===== src/rtl/sat_state_ctrl.sv =====
// -----------------------------------------------------------------------------
// sat_state_ctrl
//   Control core for the Sat Engine state list. One FSM sequences:
//     - BCP convergence wait (IMPLY), ended by a conflict or by find_imply_i
//       holding steady for IMPLY_STABLE consecutive cycles,
//     - conflict analysis (FIND -> ADD -> DONE), with a FIND timeout,
//     - current-bin backtrack (BKT).
//   Also produces the absolute current level (base + local) and, on entry to
//   DONE, the backtrack level from a NUM_LVLS-wide MSB priority encoder.
//
// Ports
//   clk, rst            clock, synchronous active-high reset
//   base_lvl_en/_i      load the bin base level (any cycle, any state)
//   local_lvl_i         local decision level; cur_lvl_o = base + local
//   apply_imply_i       start BCP wait          (sampled in IDLE only)
//   find_imply_i        implied-var flags
//   conflict_i          conflict flag from the var states
//   done_imply_o        1-cycle pulse, BCP finished
//   imply_conflict_o    with done_imply_o: BCP ended on a conflict
//   apply_analyze_i     start conflict analysis (sampled in IDLE only)
//   find_conflict_i     learnt-clause membership flags
//   findindex_i         level-state match flags
//   max_lvl_i           max level in the learnt clause
//   add_learntc_en_o    1-cycle pulse, write learnt clause
//   done_analyze_o      1-cycle pulse, analysis finished, bkt_* valid
//   analyze_timeout_o   with done_analyze_o: no learnt clause found
//   bkt_lvl_o           backtrack level (held until next DONE)
//   bkt_inter_bin_o     backtrack leaves the current bin
//   apply_bkt_i         start backtrack         (sampled in IDLE only)
//   done_bkt_o          1-cycle pulse, backtrack done
//   busy_o              FSM not in IDLE
// -----------------------------------------------------------------------------
module sat_state_ctrl #(
  parameter int NUM_VARS        = 8,
  parameter int NUM_LVLS        = 8,
  parameter int WIDTH_LVL       = 16,
  parameter int IMPLY_STABLE    = 1,
  parameter int ANALYZE_TIMEOUT = 64
) (
  input  logic                 clk,
  input  logic                 rst,
  input  logic                 base_lvl_en,
  input  logic [WIDTH_LVL-1:0] base_lvl_i,
  input  logic [WIDTH_LVL-1:0] local_lvl_i,
  output logic [WIDTH_LVL-1:0] cur_lvl_o,
  input  logic                 apply_imply_i,
  input  logic [NUM_VARS-1:0]  find_imply_i,
  input  logic                 conflict_i,
  output logic                 done_imply_o,
  output logic                 imply_conflict_o,
  input  logic                 apply_analyze_i,
  input  logic [NUM_VARS-1:0]  find_conflict_i,
  input  logic [NUM_LVLS-1:0]  findindex_i,
  input  logic [WIDTH_LVL-1:0] max_lvl_i,
  output logic                 add_learntc_en_o,
  output logic                 done_analyze_o,
  output logic                 analyze_timeout_o,
  output logic [WIDTH_LVL-1:0] bkt_lvl_o,
  output logic                 bkt_inter_bin_o,
  input  logic                 apply_bkt_i,
  output logic                 done_bkt_o,
  output logic                 busy_o
);

  localparam int SW = $clog2(IMPLY_STABLE + 1);
  localparam int TW = $clog2(ANALYZE_TIMEOUT + 1);
  // Counter value at which the next qualifying cycle completes the window.
  localparam logic [SW-1:0] STB_LAST = SW'(IMPLY_STABLE - 1);
  localparam logic [TW-1:0] TO_LAST  = TW'(ANALYZE_TIMEOUT - 1);

  typedef enum logic [2:0] {
    S_IDLE, S_IMPLY, S_FIND, S_ADD, S_DONE, S_BKT
  } state_t;

  state_t state_q, state_d;

  logic [WIDTH_LVL-1:0] base_q;
  logic [NUM_VARS-1:0]  prev_imply_q;
  logic [NUM_VARS-1:0]  prev_cf_q;
  logic [SW-1:0]        stb_cnt_q;
  logic [TW-1:0]        to_cnt_q;
  logic                 done_imply_q;
  logic                 imply_cf_q;
  logic                 timeout_q;
  logic [WIDTH_LVL-1:0] bkt_lvl_q;
  logic                 bkt_inter_q;

  logic                 imply_same;
  logic                 cf_changed;
  logic                 imply_fin;
  logic                 imply_cf;
  logic                 find_to;
  logic [WIDTH_LVL-1:0] msb_idx;
  logic [WIDTH_LVL-1:0] bkt_lvl_d;

  assign imply_same = (find_imply_i == prev_imply_q);
  assign cf_changed = (find_conflict_i != prev_cf_q);

  // ---------------------------------------------------------------------------
  // Next state
  // ---------------------------------------------------------------------------
  always_comb begin
    state_d   = state_q;
    imply_fin = 1'b0;
    imply_cf  = 1'b0;
    find_to   = 1'b0;
    case (state_q)
      S_IDLE: begin
        if (apply_bkt_i)          state_d = S_BKT;
        else if (apply_analyze_i) state_d = S_FIND;
        else if (apply_imply_i)   state_d = S_IMPLY;
      end
      S_IMPLY: begin
        // Conflict wins over a window that completes on the same cycle.
        if (conflict_i) begin
          imply_fin = 1'b1;
          imply_cf  = 1'b1;
          state_d   = S_IDLE;
        end else if (imply_same && (stb_cnt_q == STB_LAST)) begin
          imply_fin = 1'b1;
          state_d   = S_IDLE;
        end
      end
      S_FIND: begin
        if (cf_changed) begin
          state_d = S_ADD;
        end else if (to_cnt_q == TO_LAST) begin
          find_to = 1'b1;
          state_d = S_DONE;
        end
      end
      S_ADD:   state_d = S_DONE;
      S_DONE:  state_d = S_IDLE;
      S_BKT:   state_d = S_IDLE;
      default: state_d = S_IDLE;
    endcase
  end

  // ---------------------------------------------------------------------------
  // Backtrack level: MSB of findindex_i offset by the base; an empty match
  // means the target is outside this bin, so take the clause's max level.
  // ---------------------------------------------------------------------------
  always_comb begin
    msb_idx = '0;
    for (int i = 0; i < NUM_LVLS; i++) begin
      if (findindex_i[i]) msb_idx = WIDTH_LVL'(i);
    end
  end

  assign bkt_lvl_d = (findindex_i == '0) ? max_lvl_i : (base_q + msb_idx);

  // ---------------------------------------------------------------------------
  // State and datapath registers
  // ---------------------------------------------------------------------------
  always_ff @(posedge clk) begin
    if (rst) begin
      state_q      <= S_IDLE;
      base_q       <= '0;
      prev_imply_q <= '0;
      prev_cf_q    <= '0;
      stb_cnt_q    <= '0;
      to_cnt_q     <= '0;
      done_imply_q <= 1'b0;
      imply_cf_q   <= 1'b0;
      timeout_q    <= 1'b0;
      bkt_lvl_q    <= '0;
      bkt_inter_q  <= 1'b0;
    end else begin
      state_q      <= state_d;
      done_imply_q <= imply_fin;
      imply_cf_q   <= imply_cf;

      if (base_lvl_en) base_q <= base_lvl_i;

      // Stability window: snapshot on entry, then track every cycle.
      if (state_q == S_IDLE && state_d == S_IMPLY) begin
        prev_imply_q <= find_imply_i;
        stb_cnt_q    <= '0;
      end else if (state_q == S_IMPLY) begin
        prev_imply_q <= find_imply_i;
        stb_cnt_q    <= imply_same ? stb_cnt_q + 1'b1 : '0;
      end

      // FIND compares against the entry snapshot; counts unchanged cycles.
      if (state_q == S_IDLE && state_d == S_FIND) begin
        prev_cf_q <= find_conflict_i;
        to_cnt_q  <= '0;
      end else if (state_q == S_FIND && !cf_changed) begin
        to_cnt_q  <= to_cnt_q + 1'b1;
      end

      // DONE is only ever entered from ADD or FIND, never held.
      if (state_d == S_DONE) begin
        timeout_q   <= find_to;
        bkt_lvl_q   <= bkt_lvl_d;
        bkt_inter_q <= (findindex_i == '0);
      end
    end
  end

  // ---------------------------------------------------------------------------
  // Outputs
  // ---------------------------------------------------------------------------
  assign cur_lvl_o         = base_q + local_lvl_i;
  assign done_imply_o      = done_imply_q;
  assign imply_conflict_o  = imply_cf_q;
  assign add_learntc_en_o  = (state_q == S_ADD);
  assign done_analyze_o    = (state_q == S_DONE);
  assign analyze_timeout_o = (state_q == S_DONE) && timeout_q;
  assign bkt_lvl_o         = bkt_lvl_q;
  assign bkt_inter_bin_o   = bkt_inter_q;
  assign done_bkt_o        = (state_q == S_BKT);
  assign busy_o            = (state_q != S_IDLE);

endmodule


===== config.mk =====
export PLATFORM = asap7
export DESIGN_NAME = sat_state_ctrl
export DESIGN_NICKNAME = d
export VERILOG_FILES = /design/src/rtl/sat_state_ctrl.sv
export SDC_FILE = /design/constraint.sdc
export NUM_CORES = 1
export LEC_CHECK = 0
export BUFFER_PORTS_ARGS = -buffer_cell BUFx2_ASAP7_75t_R
export CAP_MARGIN = 20
export CORE_MARGIN = 2
export CORE_UTILIZATION = 50
export CORNER = BC
export DETAILED_ROUTE_END_ITERATION = 10
export PLACE_DENSITY = 0.79
export SYNTH_ARGS = -nofsm -noshare
export SYNTH_HDL_FRONTEND = slang
export SYNTH_SLANG_ARGS = --single-unit

===== constraint.sdc =====
# times in ps, capacitances in fF
create_clock -name clk -period 365 [get_ports clk]
set_input_delay 54.75 -clock clk [delete_from_list [all_inputs] [get_ports clk]]
set_output_delay 54.75 -clock clk [all_outputs]
set_load 2 [all_outputs]

===== asap7_excerpts/config.mk =====
# Some lines of asap7/config.mk
# A value set with ?= is a default, which the design's own settings replace.
export DONT_USE_CELLS          = *x1p*_ASAP7* *xp*_ASAP7*
export DONT_USE_CELLS          += SDF* ICG*
export PLACE_DENSITY ?= 0.60
export MIN_ROUTING_LAYER       ?= M2
export MIN_CLK_ROUTING_LAYER   ?= M4
export MAX_ROUTING_LAYER       ?= M7

===== asap7_excerpts/tech.lef =====
# Some lines of asap7/lef/asap7_tech_1x_201209.lef
LAYER M1
  TYPE ROUTING ;
  DIRECTION VERTICAL ;
  PITCH 0.036 ;
  WIDTH 0.018 ;
END M1
LAYER M2
  TYPE ROUTING ;
  DIRECTION HORIZONTAL ;
  WIDTH 0.018 ;
  PITCH 0.045 0.036 ;
END M2
LAYER M3
  TYPE ROUTING ;
  DIRECTION VERTICAL ;
  PITCH 0.036 ;
  WIDTH 0.018 ;
END M3
LAYER M4
  TYPE ROUTING ;
  DIRECTION HORIZONTAL ;
  PITCH 0.048 ;
  WIDTH 0.024 ;
END M4
LAYER M5
  TYPE ROUTING ;
  DIRECTION VERTICAL ;
  PITCH 0.048 ;
  WIDTH 0.024 ;
END M5
LAYER M6
  TYPE ROUTING ;
  DIRECTION HORIZONTAL ;
  PITCH 0.064 ;
  WIDTH 0.032 ;
END M6
LAYER M7
  TYPE ROUTING ;
  DIRECTION VERTICAL ;
  PITCH 0.064 ;
  WIDTH 0.032 ;
  TYPE ROUTING ;
  DIRECTION VERTICAL ;
END M7
# Some lines of asap7/lef/asap7sc7p5t_28_R_1x_220121a.lef
SITE asap7sc7p5t
  CLASS CORE ;
  SIZE 0.054 BY 0.270 ;
END asap7sc7p5t

===== asap7_excerpts/setRC.tcl =====
# Some lines of asap7/setRC.tcl
# kohm/um and fF/um, for estimates until the routed wires are extracted.
set_layer_rc -layer M2 -resistance 4.62311E-02 -capacitance 1.84542E-01
set_layer_rc -layer M3 -resistance 3.63251E-02 -capacitance 1.53955E-01
set_layer_rc -layer M4 -resistance 2.03083E-02 -capacitance 1.89434E-01
set_layer_rc -layer M5 -resistance 1.93005E-02 -capacitance 1.71593E-01
set_layer_rc -layer M6 -resistance 1.18619E-02 -capacitance 1.76146E-01
set_layer_rc -layer M7 -resistance 1.25311E-02 -capacitance 1.47030E-01
set_wire_rc -signal -resistance 3.23151E-02 -capacitance 1.73323E-01
set_wire_rc -clock -resistance 5.13971E-02 -capacitance 1.44549E-01

===== asap7_excerpts/cells.lib =====
/* Excerpt of the cell library that the flow read, with its values unchanged. It holds, for a
   selection of cell families, the type with the most instances after synthesis (run 1). Some cells
   of the worst setup path after layout (run 1) are included. Some of that path's arcs have their
   delay table, with only the index points near the path's slews and loads. Of an arc's conditions,
   only those that set its delay on the path are kept. Further tables are examples, with their first
   few index points only. All files have the units and conditions of the first. Everything else is
   left out. */
/* asap7/lib/NLDM/asap7sc7p5t_AO_RVT_FF_nldm_211120.lib.gz */
library (asap7sc7p5t_AO_RVT_FF_nldm_211120) {
  delay_model : table_lookup;
  capacitive_load_unit (1,ff);
  leakage_power_unit : "1pW";
  time_unit : "1ps";
  voltage_unit : "1V";
  nom_temperature : 0;
  nom_voltage : 0.77;
  operating_conditions (PVT_0P77V_0C) {
    process : 1;
    temperature : 0;
    voltage : 0.77;
  }
  lu_table_template (delay_template_7x7_x1) {
    variable_1 : input_net_transition;
    variable_2 : total_output_net_capacitance;
  }
  cell (AO221x1_ASAP7_75t_R) {
    area : 0.1458;
    pin (Y) {
      direction : output;
      function : "(A1 * A2) + (B1 * B2) + (C)";
      max_capacitance : 46.08;
      timing () {
        related_pin : "A1";
        timing_sense : positive_unate;
        timing_type : combinational;
        when : "(A2 * B1 * !B2 * !C)";
        cell_fall (delay_template_7x7_x1) {
          index_1 ("10, 20, 40");
          index_2 ("0.72, 1.44");
          values ( \
            "21.4212, 23.9677", \
            "23.1006, 25.6388", \
            "25.6872, 28.3311" \
          );
        }
      }
    }
    pin (A1) {
      direction : input;
      capacitance : 0.524398;
    }
    pin (A2) {
      direction : input;
      capacitance : 0.490212;
    }
    pin (B1) {
      direction : input;
      capacitance : 0.570435;
    }
    pin (B2) {
      direction : input;
      capacitance : 0.537586;
    }
    pin (C) {
      direction : input;
      capacitance : 0.534412;
    }
  }
}
/* asap7/lib/NLDM/asap7sc7p5t_INVBUF_RVT_FF_nldm_220122.lib.gz */
library (asap7sc7p5t_INVBUF_RVT_FF_nldm_211120) {
  lu_table_template (delay_template_7x7_x1) {
    variable_1 : input_net_transition;
    variable_2 : total_output_net_capacitance;
  }
  cell (BUFx3_ASAP7_75t_R) {
    area : 0.08748;
    pin (Y) {
      direction : output;
      function : "A";
      max_capacitance : 92.16;
      timing () {
        related_pin : "A";
        timing_sense : positive_unate;
        timing_type : combinational;
        cell_fall (delay_template_7x7_x1) {
          index_1 ("5, 10");
          index_2 ("1.44, 2.88");
          values ( \
            "12.1753, 13.7857", \
            "13.7892, 15.4008" \
          );
        }
      }
    }
    pin (A) {
      direction : input;
      capacitance : 0.693513;
    }
  }
  cell (INVx1_ASAP7_75t_R) {
    area : 0.04374;
    leakage_power () {
      value : 32.6162;
    }
    pin (Y) {
      direction : output;
      function : "!A";
      max_capacitance : 46.08;
      timing () {
        related_pin : "A";
        timing_sense : negative_unate;
        timing_type : combinational;
        cell_fall (delay_template_7x7_x1) {
          index_1 ("10, 20, 40, 80");
          index_2 ("0.72, 1.44");
          values ( \
            "5.91043, 7.93671", \
            "7.4414, 10.1602", \
            "9.35102, 13.0167", \
            "11.6061, 16.525" \
          );
        }
      }
    }
    pin (A) {
      direction : input;
      capacitance : 0.683716;
    }
  }
}
/* asap7/lib/NLDM/asap7sc7p5t_OA_RVT_FF_nldm_211120.lib.gz */
library (asap7sc7p5t_OA_RVT_FF_nldm_211120) {
  power_lut_template (power_template_7x7_x1) {
    variable_1 : input_transition_time;
    variable_2 : total_output_net_capacitance;
  }
  cell (OA211x2_ASAP7_75t_R) {
    area : 0.11664;
    leakage_power () {
      value : 109.87;
    }
    pin (Y) {
      direction : output;
      function : "(A1 * B * C) + (A2 * B * C)";
      max_capacitance : 92.16;
      internal_power () {
        related_pin : "C";
        when : "(!A1 * A2 * B)";
        rise_power (power_template_7x7_x1) {
          index_1 ("5, 10, 20");
          index_2 ("1.44, 2.88, 5.76");
          values ( \
            "0.241871, 0.248194, 0.257926", \
            "0.239628, 0.245737, 0.255553", \
            "0.236844, 0.242005, 0.245015" \
          );
        }
      }
    }
    pin (A1) {
      direction : input;
      capacitance : 0.541166;
    }
    pin (A2) {
      direction : input;
      capacitance : 0.570419;
    }
    pin (B) {
      direction : input;
      capacitance : 0.437017;
    }
    pin (C) {
      direction : input;
      capacitance : 0.447261;
    }
  }
}
/* asap7/lib/NLDM/asap7sc7p5t_SIMPLE_RVT_FF_nldm_211120.lib.gz */
library (asap7sc7p5t_SIMPLE_RVT_FF_nldm_250407) {
  lu_table_template (delay_template_7x7) {
    variable_1 : input_net_transition;
    variable_2 : total_output_net_capacitance;
  }
  cell (AND2x2_ASAP7_75t_R) {
    area : 0.08748;
    pin (Y) {
      direction : output;
      function : "(A * B)";
      max_capacitance : 92.16;
      timing () {
        related_pin : "A";
        timing_sense : positive_unate;
        timing_type : combinational;
        cell_fall (delay_template_7x7) {
          index_1 ("10, 20");
          index_2 ("1.44, 2.88");
          values ( \
            "16.4898, 18.7461", \
            "19.8157, 22.0731" \
          );
        }
      }
    }
    pin (A) {
      direction : input;
      capacitance : 0.565527;
    }
    pin (B) {
      direction : input;
      capacitance : 0.577011;
    }
  }
  cell (NAND2x1_ASAP7_75t_R) {
    area : 0.08748;
    cell_leakage_power : 73.0228;
    leakage_power () {
      value : 73.0228;
    }
    pin (Y) {
      direction : output;
      function : "(!A) + (!B)";
      max_capacitance : 46.08;
    }
    pin (A) {
      direction : input;
      capacitance : 1.07898;
    }
    pin (B) {
      direction : input;
      capacitance : 1.08055;
    }
  }
  cell (XNOR2x2_ASAP7_75t_R) {
    area : 0.16038;
    cell_leakage_power : 154.365;
    leakage_power () {
      value : 154.365;
    }
    pin (Y) {
      direction : output;
      function : "(A * B) + (!A * !B)";
      max_capacitance : 92.16;
    }
    pin (A) {
      direction : input;
      capacitance : 1.08224;
    }
    pin (B) {
      direction : input;
      capacitance : 1.01434;
    }
  }
}
/* asap7/lib/NLDM/asap7sc7p5t_SEQ_RVT_FF_nldm_220123.lib */
library (asap7sc7p5t_SEQ_RVT_FF_nldm_220123) {
  power_lut_template (passive_power_template_7x1) {
    variable_1 : input_transition_time;
  }
  cell (DFFHQNx1_ASAP7_75t_R) {
    area : 0.2916;
    leakage_power () {
      value : 150.698;
    }
    pin (QN) {
      direction : output;
      function : "IQN";
      max_capacitance : 46.08;
    }
    pin (CLK) {
      direction : input;
      capacitance : 0.52201;
      internal_power () {
        when : "(!D * !QN)";
        fall_power (passive_power_template_7x1) {
          index_1 ("5, 10");
          values ( \
            "0.729938, 0.724046" \
          );
        }
      }
    }
    pin (D) {
      direction : input;
      capacitance : 0.62135;
    }
    ff (IQN,IQNN) {
      clocked_on : "CLK";
      next_state : "!D";
    }
  }
}

; ---- Cells and area after synthesis (run 1), for the excerpt's cell types
[synth_cells_by_type]
columns = lib_cell, count, area_um2
row1 = DFFHQNx1, 63, 18.371
row2 = INVx1, 57, 2.493
row3 = NAND2x1, 51, 4.461
row4 = OA211x2, 50, 5.832
row5 = XNOR2x2, 30, 4.811
row6 = AND2x2, 21, 1.837
row7 = AO221x1, 5, 0.729
row8 = BUFx3, 2, 0.175
row9 = other types (30), 213, 23.955
row10 = total, 492, 62.665

; ---- Slew, load and delay along the final worst setup path (run 1)
; Loads are pin plus wire capacitance. Wire resistance can move a delay away from a plain table lookup.
[layout_launch]
kind = register to output
launch_clock_arrival_ps = 46.2
[layout_arcs]
columns = lib_cell, arc, edge_in_out, input_wire_delay_ps, in_slew_ps, fanout, output_load_fF, cell_delay_ps
row1 = DFFHQNx1, CLK->QN, rise->rise, 0.0, 16.4, 2, 1.53, 40.6
row2 = INVx1, A->Y, rise->fall, 0.1, 17.8, 2, 1.40, 9.5
row3 = AND2x2, A->Y, fall->fall, 0.1, 11.5, 1, 1.82, 17.5
row4 = FAx1, CI->CON, fall->rise, 0.1, 8.3, 2, 1.59, 19.1
row5 = INVx1, A->Y, rise->fall, 0.1, 33.0, 1, 0.75, 8.8
row6 = MAJx2, A->Y, fall->fall, 0.1, 10.8, 2, 1.37, 20.3
row7 = AO221x1, B2->Y, fall->fall, 0.1, 8.5, 2, 1.88, 24.2
row8 = OA211x2, B->Y, fall->fall, 0.4, 14.9, 1, 0.78, 27.4
row9 = AO221x1, C->Y, fall->fall, 0.1, 9.4, 2, 1.41, 24.4
row10 = AO221x1, A1->Y, fall->fall, 0.1, 12.3, 1, 1.40, 24.1
row11 = NAND2x1, A->Y, fall->rise, 0.2, 12.2, 2, 1.85, 13.2
row12 = MAJx2, C->Y, rise->rise, 0.1, 16.8, 1, 1.14, 19.0
row13 = MAJx2, C->Y, rise->rise, 0.1, 8.9, 1, 1.14, 17.5
row14 = XNOR2x2, B->Y, rise->fall, 0.1, 9.3, 1, 0.78, 24.4
row15 = BUFx3, A->Y, fall->fall, 0.1, 6.8, 1, 2.16, 13.5
[layout_capture]
arrival_ps = 351.5
required_time_ps = 310.2
setup_slack_ps = -41.2

==> impl_metrics.env, run 1 <==
export IMPL_multi_input_area_um2=39.7
export IMPL_cp_start_kind="flop"
export IMPL_crit_slowest_cell="DFFHQNx1"
export IMPL_cp_slowest_stage_delay_ps=41
export IMPL_synthFlopType="DFFHQNx1"
export IMPL_grt_start_max_net_pins=33
export IMPL_reg2reg_setup_slack_ps=80
export IMPL_crit_chain="INVx1 > AND2x2 > FAx1 > INVx1 > MAJx2 > AO221x1 > OA211x2 > AO221x1 > AO221x1 > NAND2x1 > MAJx2 > MAJx2 > XNOR2x2 > BUFx3"
export IMPL_ir_drop_v=0.00506
export IMPL_ctsHoldBuffers=0
export IMPL_setup_viol=4
export IMPL_pwr_density_cell_nw_per_um2=10200
export IMPL_cpLargestDelayFamily="compound AO/OA/AOI/OAI gates"
export IMPL_die_y_um=15.2
export IMPL_layout_setup_ws_ps=-41.2
export IMPL_synth_area_per_cell_um2=0.127
export IMPL_crit_type="reg -> out"
export IMPL_rows=40
export IMPL_ys_seq_elements=63
export IMPL_synthCells=492
export IMPL_design_area_um2=76.0
export IMPL_period_minus_slack_ps=406
export IMPL_h_tree_depth=3
export IMPL_final_setup_skew_ps=3.03
export IMPL_grt_pass1_wl_mm=2.19
export IMPL_die_area_um2=231
export IMPL_nets=705
export IMPL_min_path_type="in -> reg"
export IMPL_area_delta_synth_final_pct=21.3
export IMPL_slew_violations=0
export IMPL_wl_m4_um=164
export IMPL_min_period_over_period_pct=111
export IMPL_vias=4791
export IMPL_required_ps=310
export IMPL_worstPathMaxFanout=2
export IMPL_drtPass1Iterations=6
export IMPL_gp_congestion=0.545
export IMPL_pin_count=119
export IMPL_die_w_um=15.2
export IMPL_coreArea_um2=120
export IMPL_wl_mm=1.38
export IMPL_dpl_hpwl_mm=1.12
export IMPL_grt_ovfl_total=0
export IMPL_postSynth_asyncResetShare_pct=0
export IMPL_clk_path_buf_depth=2
export IMPL_cp_end_kind="output pin"
export IMPL_yosysWarnings=1
export IMPL_placed_area_um2=73.1
export IMPL_vias_per_cell=6.76
export IMPL_drc=0
export IMPL_register_area_um2=18.4
export IMPL_path_buf_inv=3
export IMPL_clockRootBuffer="BUFx4"
export IMPL_pre_cts_slack_ps=-15.3
export IMPL_grt_pass1_vias=4517
export IMPL_status="finished, violations left"
export IMPL_crit_arrival_ps=351
export IMPL_worst_pin_slew_ps=193
export IMPL_hold_viol_final=0
export IMPL_io_buffers=118
export IMPL_ant_nets=0
export IMPL_insertion_delay_ps=47
export IMPL_ys_seq_area_share_pct=29.3
export IMPL_clk_pin_slew_ps=18
export IMPL_m2Wirelength_um=493
export IMPL_violations="setup timing"
export IMPL_netlist_area_um2=62.7
export IMPL_wl_per_cell_um=1.95
export IMPL_cts_sinks=63
export IMPL_utilization_pct=63.3
export IMPL_rsz0062_at_grt="true"
export IMPL_fmax_mhz=2460
export IMPL_drive_gt1_share_pct=53.7
export IMPL_p_leak_nw=51.6
export IMPL_yosysUniqueCellTypes=38
export IMPL_relSlewSlack_pct=39.8
export IMPL_synth_nets=573
export IMPL_fillers=635
export IMPL_n_antenna_cell=0
export IMPL_maxCapViolations=0
export IMPL_route_m3_wl_um=610
export IMPL_first_iter_violations=80
export IMPL_numCtsBuffers=9
export IMPL_start_util_pct=52.2
export IMPL_cts_tree="built"
export IMPL_grt_use_total_pct=7.27
==> worst reg2reg max path: stages (launching register included) <==
cell and delay [ps]:
DFFHQNx1 45, XOR2x2 28, AND4x1 22, AND5x1 33, NAND2x1 21, OR2x2 26
AND2x2 36, AO21x1 32, AO21x1 16, OA211x2 25
==> power breakdown <==
part	leakage [nW]	internal (W)	switching [W]
clock	1.46	0.000108	0.000104
sequential	10.3	0.000285	0.0000177
combinational	39.8	0.000153	0.000106
==> through the flow <==
stage	TNS [ps]	cells	power, W	hold WS, ps
after floorplan	0	492	0.000502	38.8
after global placement	-11.6	682	0.000561	40.5
after detailed placement	-15.3	682	0.000564	40.5
after CTS	-105	707	0.000776	16.5
after global routing	-148	709	0.000799	14.4
final	-95.9	709	0.000775	18.1
==> final timing paths <==
path | depth (start not counted) | startpoint | endpoint
worst max register to register | 9 | prev_cf_q[6] | bkt_lvl_o[7]
worst min register to register | 1 | bkt_lvl_o[4] | bkt_lvl_o[4]
worst max-delay path | 14 | base_q[0] | cur_lvl_o[14]
worst min-delay path | 2 | conflict_i | imply_conflict_o
==> routing by layer <==
| metal | vias to the layer above | global-route usage (%) | share of wire (%) |
|---|---|---|---|
| M1 | 1944 | - | - |
| M2 | 2503 | 14.4 | 36 |
| M3 | 259 | 13.5 | 44 |
| M4 | 85 | 4.00 | 12 |
| M5 | 0 | 4.07 | 8.1 |
| M6 | 0 | 0 | 0 |
| M7 | - | 0 | 0 |
==> final cells by class <==
cell class              count  area share (%)
multi-input cells         346            52.3
flip-flops and latches     63            24.2
clock inverters             4           0.422
well taps                  80            3.07
clock buffers              12            1.98
repair buffers            146            14.7
inverters                  58            3.38
==> flip-flops by register name, indices dropped and copies added (netlist names) <==
signal / count
timeout_q: 1
to_cnt_q: 7
state_q: 3
bkt_lvl_o: 16
prev_cf_q: 8
prev_imply_q: 8
base_q: 16
bkt_inter_bin_o: 1
stb_cnt_q: 1
done_imply_o: 1
imply_conflict_o: 1
==> cell usage in the layout, fill, tap and decap left out, types with 10 or more instances in the layout <==
master and instances:
AND2x2 21, MAJx2 10, AOI211x1 11, OR2x2 18, NAND2x1 51, AND3x1 16
OA211x2 50, BUFx2 114, OA21x2 12, XNOR2x2 30, INVx1 56, OR3x1 25
XOR2x2 25, DFFHQNx1 62, AO21x1 20, BUFx3 34
==> synthesized netlist by cell type (2+ instances only) <==
cell      number  share of area, %
NOR2x1         6              0.84
NAND2x1       51               7.1
OA211x2       50               9.3
OR5x1          2              0.37
AND3x1        16               2.2
OA21x2        12               2.0
OAI21x1        5              0.93
AND5x1         2              0.37
MAJx2         10               2.1
XOR2x2        25               6.4
AO22x1         4              0.84
AOI21x1        5              0.93
BUFx2         21               2.4
OR3x1         25               3.5
BUFx3          2              0.28
AO221x1        5               1.2
OR4x1          6              0.98
BUFx6f         2              0.47
XNOR2x2       30               7.7
AO21x1        20               2.8
INVx1         57               4.0
AND2x2        21               2.9
FAx1           2              0.65
XNOR2x1        5               1.4
DFFHQNx1      63                29
AOI211x1      11               3.1
AND4x1         6              0.98
OR2x2         18               2.5
==> repair_timing <==
| item | CTS | global route |
|---|---|---|
| setup buffers | 9 | 2 |
| setup endpoints to repair | 5 | 6 |
| pin swaps | 18 | 18 |
| resized for setup | 6 | 2 |
==> cell families (layout without fill, tap and decap cells) <==
family / count (synthesis) / count (layout) / synth area share, %
adders and majority gates: 12 / 12 / 2.75
buffers and inverters: 83 / 220 / 7.26
AOI/OAI and AO/OA: 118 / 118 / 22.8
DFF: 63 / 63 / 29.3
and+or+nand+nor: 156 / 156 / 22.4
xor gates and xnor gates: 60 / 60 / 15.5
No activity file was read; power rests on OpenSTA's default activity.
==> inputs of run 2 (changes only) <==
--- a/config.mk
+++ b/config.mk
@@ -7,11 +7,14 @@
 export LEC_CHECK = 0
 export BUFFER_PORTS_ARGS = -buffer_cell BUFx2_ASAP7_75t_R
 export CAP_MARGIN = 20
+export CELL_PAD_IN_SITES_DETAIL_PLACEMENT = 0
+export CELL_PAD_IN_SITES_GLOBAL_PLACEMENT = 1
+export CORE_ASPECT_RATIO = 1.4
 export CORE_MARGIN = 2
-export CORE_UTILIZATION = 50
+export CORE_UTILIZATION = 38
 export CORNER = BC
 export DETAILED_ROUTE_END_ITERATION = 10
-export PLACE_DENSITY = 0.79
+export PLACE_DENSITY_LB_ADDON = 0.1
 export SYNTH_ARGS = -nofsm -noshare
 export SYNTH_HDL_FRONTEND = slang
 export SYNTH_SLANG_ARGS = --single-unit
==> run 2 against run 1 <==
  * Count of clock-buffer cells in the layout rose by 2
  * Combinational power barely moved
  * Sequential share of layout area fell by 0.35 points
  * Cell count rose by 3.4%
  * Register-to-register slack improved by 2 ps
  * Highest routed layer unchanged
  * The flow still finishes with violations (setup timing)
  * Critical path type unchanged
  * Flip-flop and latch count did not move
  * Wire length rose by 8.0%
  * Non-clock buffer count fell by 6
  * Maximum frequency fell by 0.81%
  * Via count fell by 3.2%
==> impl_metrics.env, run 2 (synthesis gave the netlist of run 1 again) <==
export IMPL_crit_slowest_cell="DFFHQNx1"
export IMPL_grt_use_total_pct=6.26
export IMPL_first_iter_violations=80
export IMPL_grt_pass1_vias=4612
export IMPL_clockRootBuffer="BUFx4"
export IMPL_worstPathMaxFanout=2
export IMPL_drive_gt1_share_pct=53.5
export IMPL_vias_per_cell=6.33
export IMPL_cp_end_kind="output pin"
export IMPL_m2_usage_pct=12.7
export IMPL_grt_ovfl_total=0
export IMPL_die_w_um=14.9
export IMPL_n_antenna_cell=0
export IMPL_min_period_over_period_pct=112
export IMPL_worst_pin_slew_ps=198
export IMPL_area_delta_synth_final_pct=23.1
export IMPL_min_path_type="in -> reg"
export IMPL_layout_common_cells="BUFx2 (113), DFFHQNx1 (62), INVx1 (57), NAND2x1 (50), OA211x2 (50)"
export IMPL_setup_viol=4
export IMPL_grt_busiest_layer="M2"
export IMPL_slew_violations=0
export IMPL_crit_type="reg -> out"
export IMPL_fmax_mhz=2440
export IMPL_crit_chain="INVx1 > AND2x2 > FAx1 > INVx1 > MAJx2 > AO221x1 > OA211x2 > AO221x1 > AO221x1 > NAND2x1 > MAJx2 > MAJx2 > XNOR2x2 > BUFx3"
export IMPL_cts_tree="built"
export IMPL_period_minus_slack_ps=410
export IMPL_rsz0062_at_grt="true"
export IMPL_relSlewSlack_pct=38.0
export IMPL_drtPass1Iterations=4
export IMPL_grt_m4_usage_pct=2.28
export IMPL_path_buf_inv=3
export IMPL_cp_start_kind="flop"
export IMPL_placed_area_um2=74.0
export IMPL_final_setup_skew_ps=2.97
export IMPL_p_leak_nw=52.0
export IMPL_io_buffers=118
export IMPL_clk_path_buf_depth=2
export IMPL_coreArea_um2=160
export IMPL_grt_pass1_wl_mm=2.32
export IMPL_utilization_pct=48.1
export IMPL_nets=699
export IMPL_cpLargestDelayFamily="compound AO/OA/AOI/OAI gates"
export IMPL_crit_arrival_ps=355
export IMPL_grt_util_m3_pct=12.2
export IMPL_die_y_um=19.2
export IMPL_insertion_delay_ps=47
export IMPL_design_area_um2=77.1
export IMPL_die_area_um2=285
export IMPL_numCtsBuffers=9
export IMPL_cts_sinks=63
export IMPL_rows=55
export IMPL_drc=0
export IMPL_ant_nets=0
export IMPL_hold_ws_ps=19.2
export IMPL_hold_viol_final=0
export IMPL_reg2reg_setup_slack_ps=83
export IMPL_h_tree_depth=3
export IMPL_pre_cts_slack_ps=-16.7
export IMPL_wl_per_cell_um=2.03
export IMPL_grt_start_max_net_pins=33
export IMPL_layout_setup_ws_ps=-44.5
export IMPL_vias=4638
export IMPL_maxCapViolations=0
export IMPL_final_common_cell="BUFx2"
export IMPL_violations="setup timing"
export IMPL_start_util_pct=39.1
export IMPL_status="finished, violations left"
export IMPL_place_inst=712
export IMPL_cp_slowest_stage_delay_ps=41
export IMPL_fin_cells=733
export IMPL_pin_count=119
export IMPL_required_ps=310
export IMPL_wl_mm=1.49
export IMPL_ir_drop_v=0.00385
export IMPL_pwr_density_cell_nw_per_um2=10900
export IMPL_gp_congestion=0.557
export IMPL_dpl_hpwl_mm=1.21
export IMPL_clk_pin_slew_ps=18
[run 2: final timing paths]
| kind | from | to | depth (start not counted) |
|---|---|---|---|
| max | base_q[0] | cur_lvl_o[14] | 14 |
| min | conflict_i | imply_conflict_o | 2 |
| max reg2reg | prev_cf_q[0] | bkt_lvl_o[7] | 9 |
| min reg2reg | bkt_lvl_o[11] | bkt_lvl_o[11] | 1 |
[run 2: final cells by class]
class | count | area, um2
sequential | 63 | 18.4
clock buffer | 14 | 2.33
inverter | 58 | 2.55
clock inverter | 2 | 0.146
multi-input combinational | 346 | 39.8
tap | 110 | 3.21
timing repair buffer | 140 | 10.7
fill | 933 | 83.3
[run 2: worst register-to-register path: stages, from the launching register on]
cell      delay [ps]
DFFHQNx1          44
XOR2x2            28
AND4x1            21
AND5x1            33
NAND2x1           21
OR2x2             26
AND2x2            35
AO21x1            31
AO21x1            16
OA211x2           25
[run 2: per-stage QoR]
step,setup TNS [ps],total power [W]
floorplan,0,0.000502
global placement,-14.9,0.000565
detailed placement,-16.7,0.000566
CTS,-111,0.000846
global route,-145,0.000867
finish,-90.4,0.000841
[run 2: where the power goes]
group          total [W]  switching (W)  internal (W)
sequential      0.000303      0.0000178      0.000285
combinational   0.000259       0.000107      0.000151
clock           0.000280       0.000105      0.000174
total           0.000841       0.000230      0.000611
[run 2: metal layers]
metal  vias up  wire, um  share of wire (%)
M1        1931         -                  -
M7           -         0                  0
M5           0       114                7.6
M3         190       689                 46
M2        2448       575                 39
M6           0         0                  0
M4          69       111                7.4
[run 2: what timing repair did]
| action | 4_1_cts | 5_1_grt |
|---|---|---|
| hold buffers | 0 | 0 |
| setup buffers | 9 | 4 |
| pin swaps | 18 | 9 |
| gates resized for setup | 8 | 2 |
| endpoints found under the setup margin | 6 | 7 |
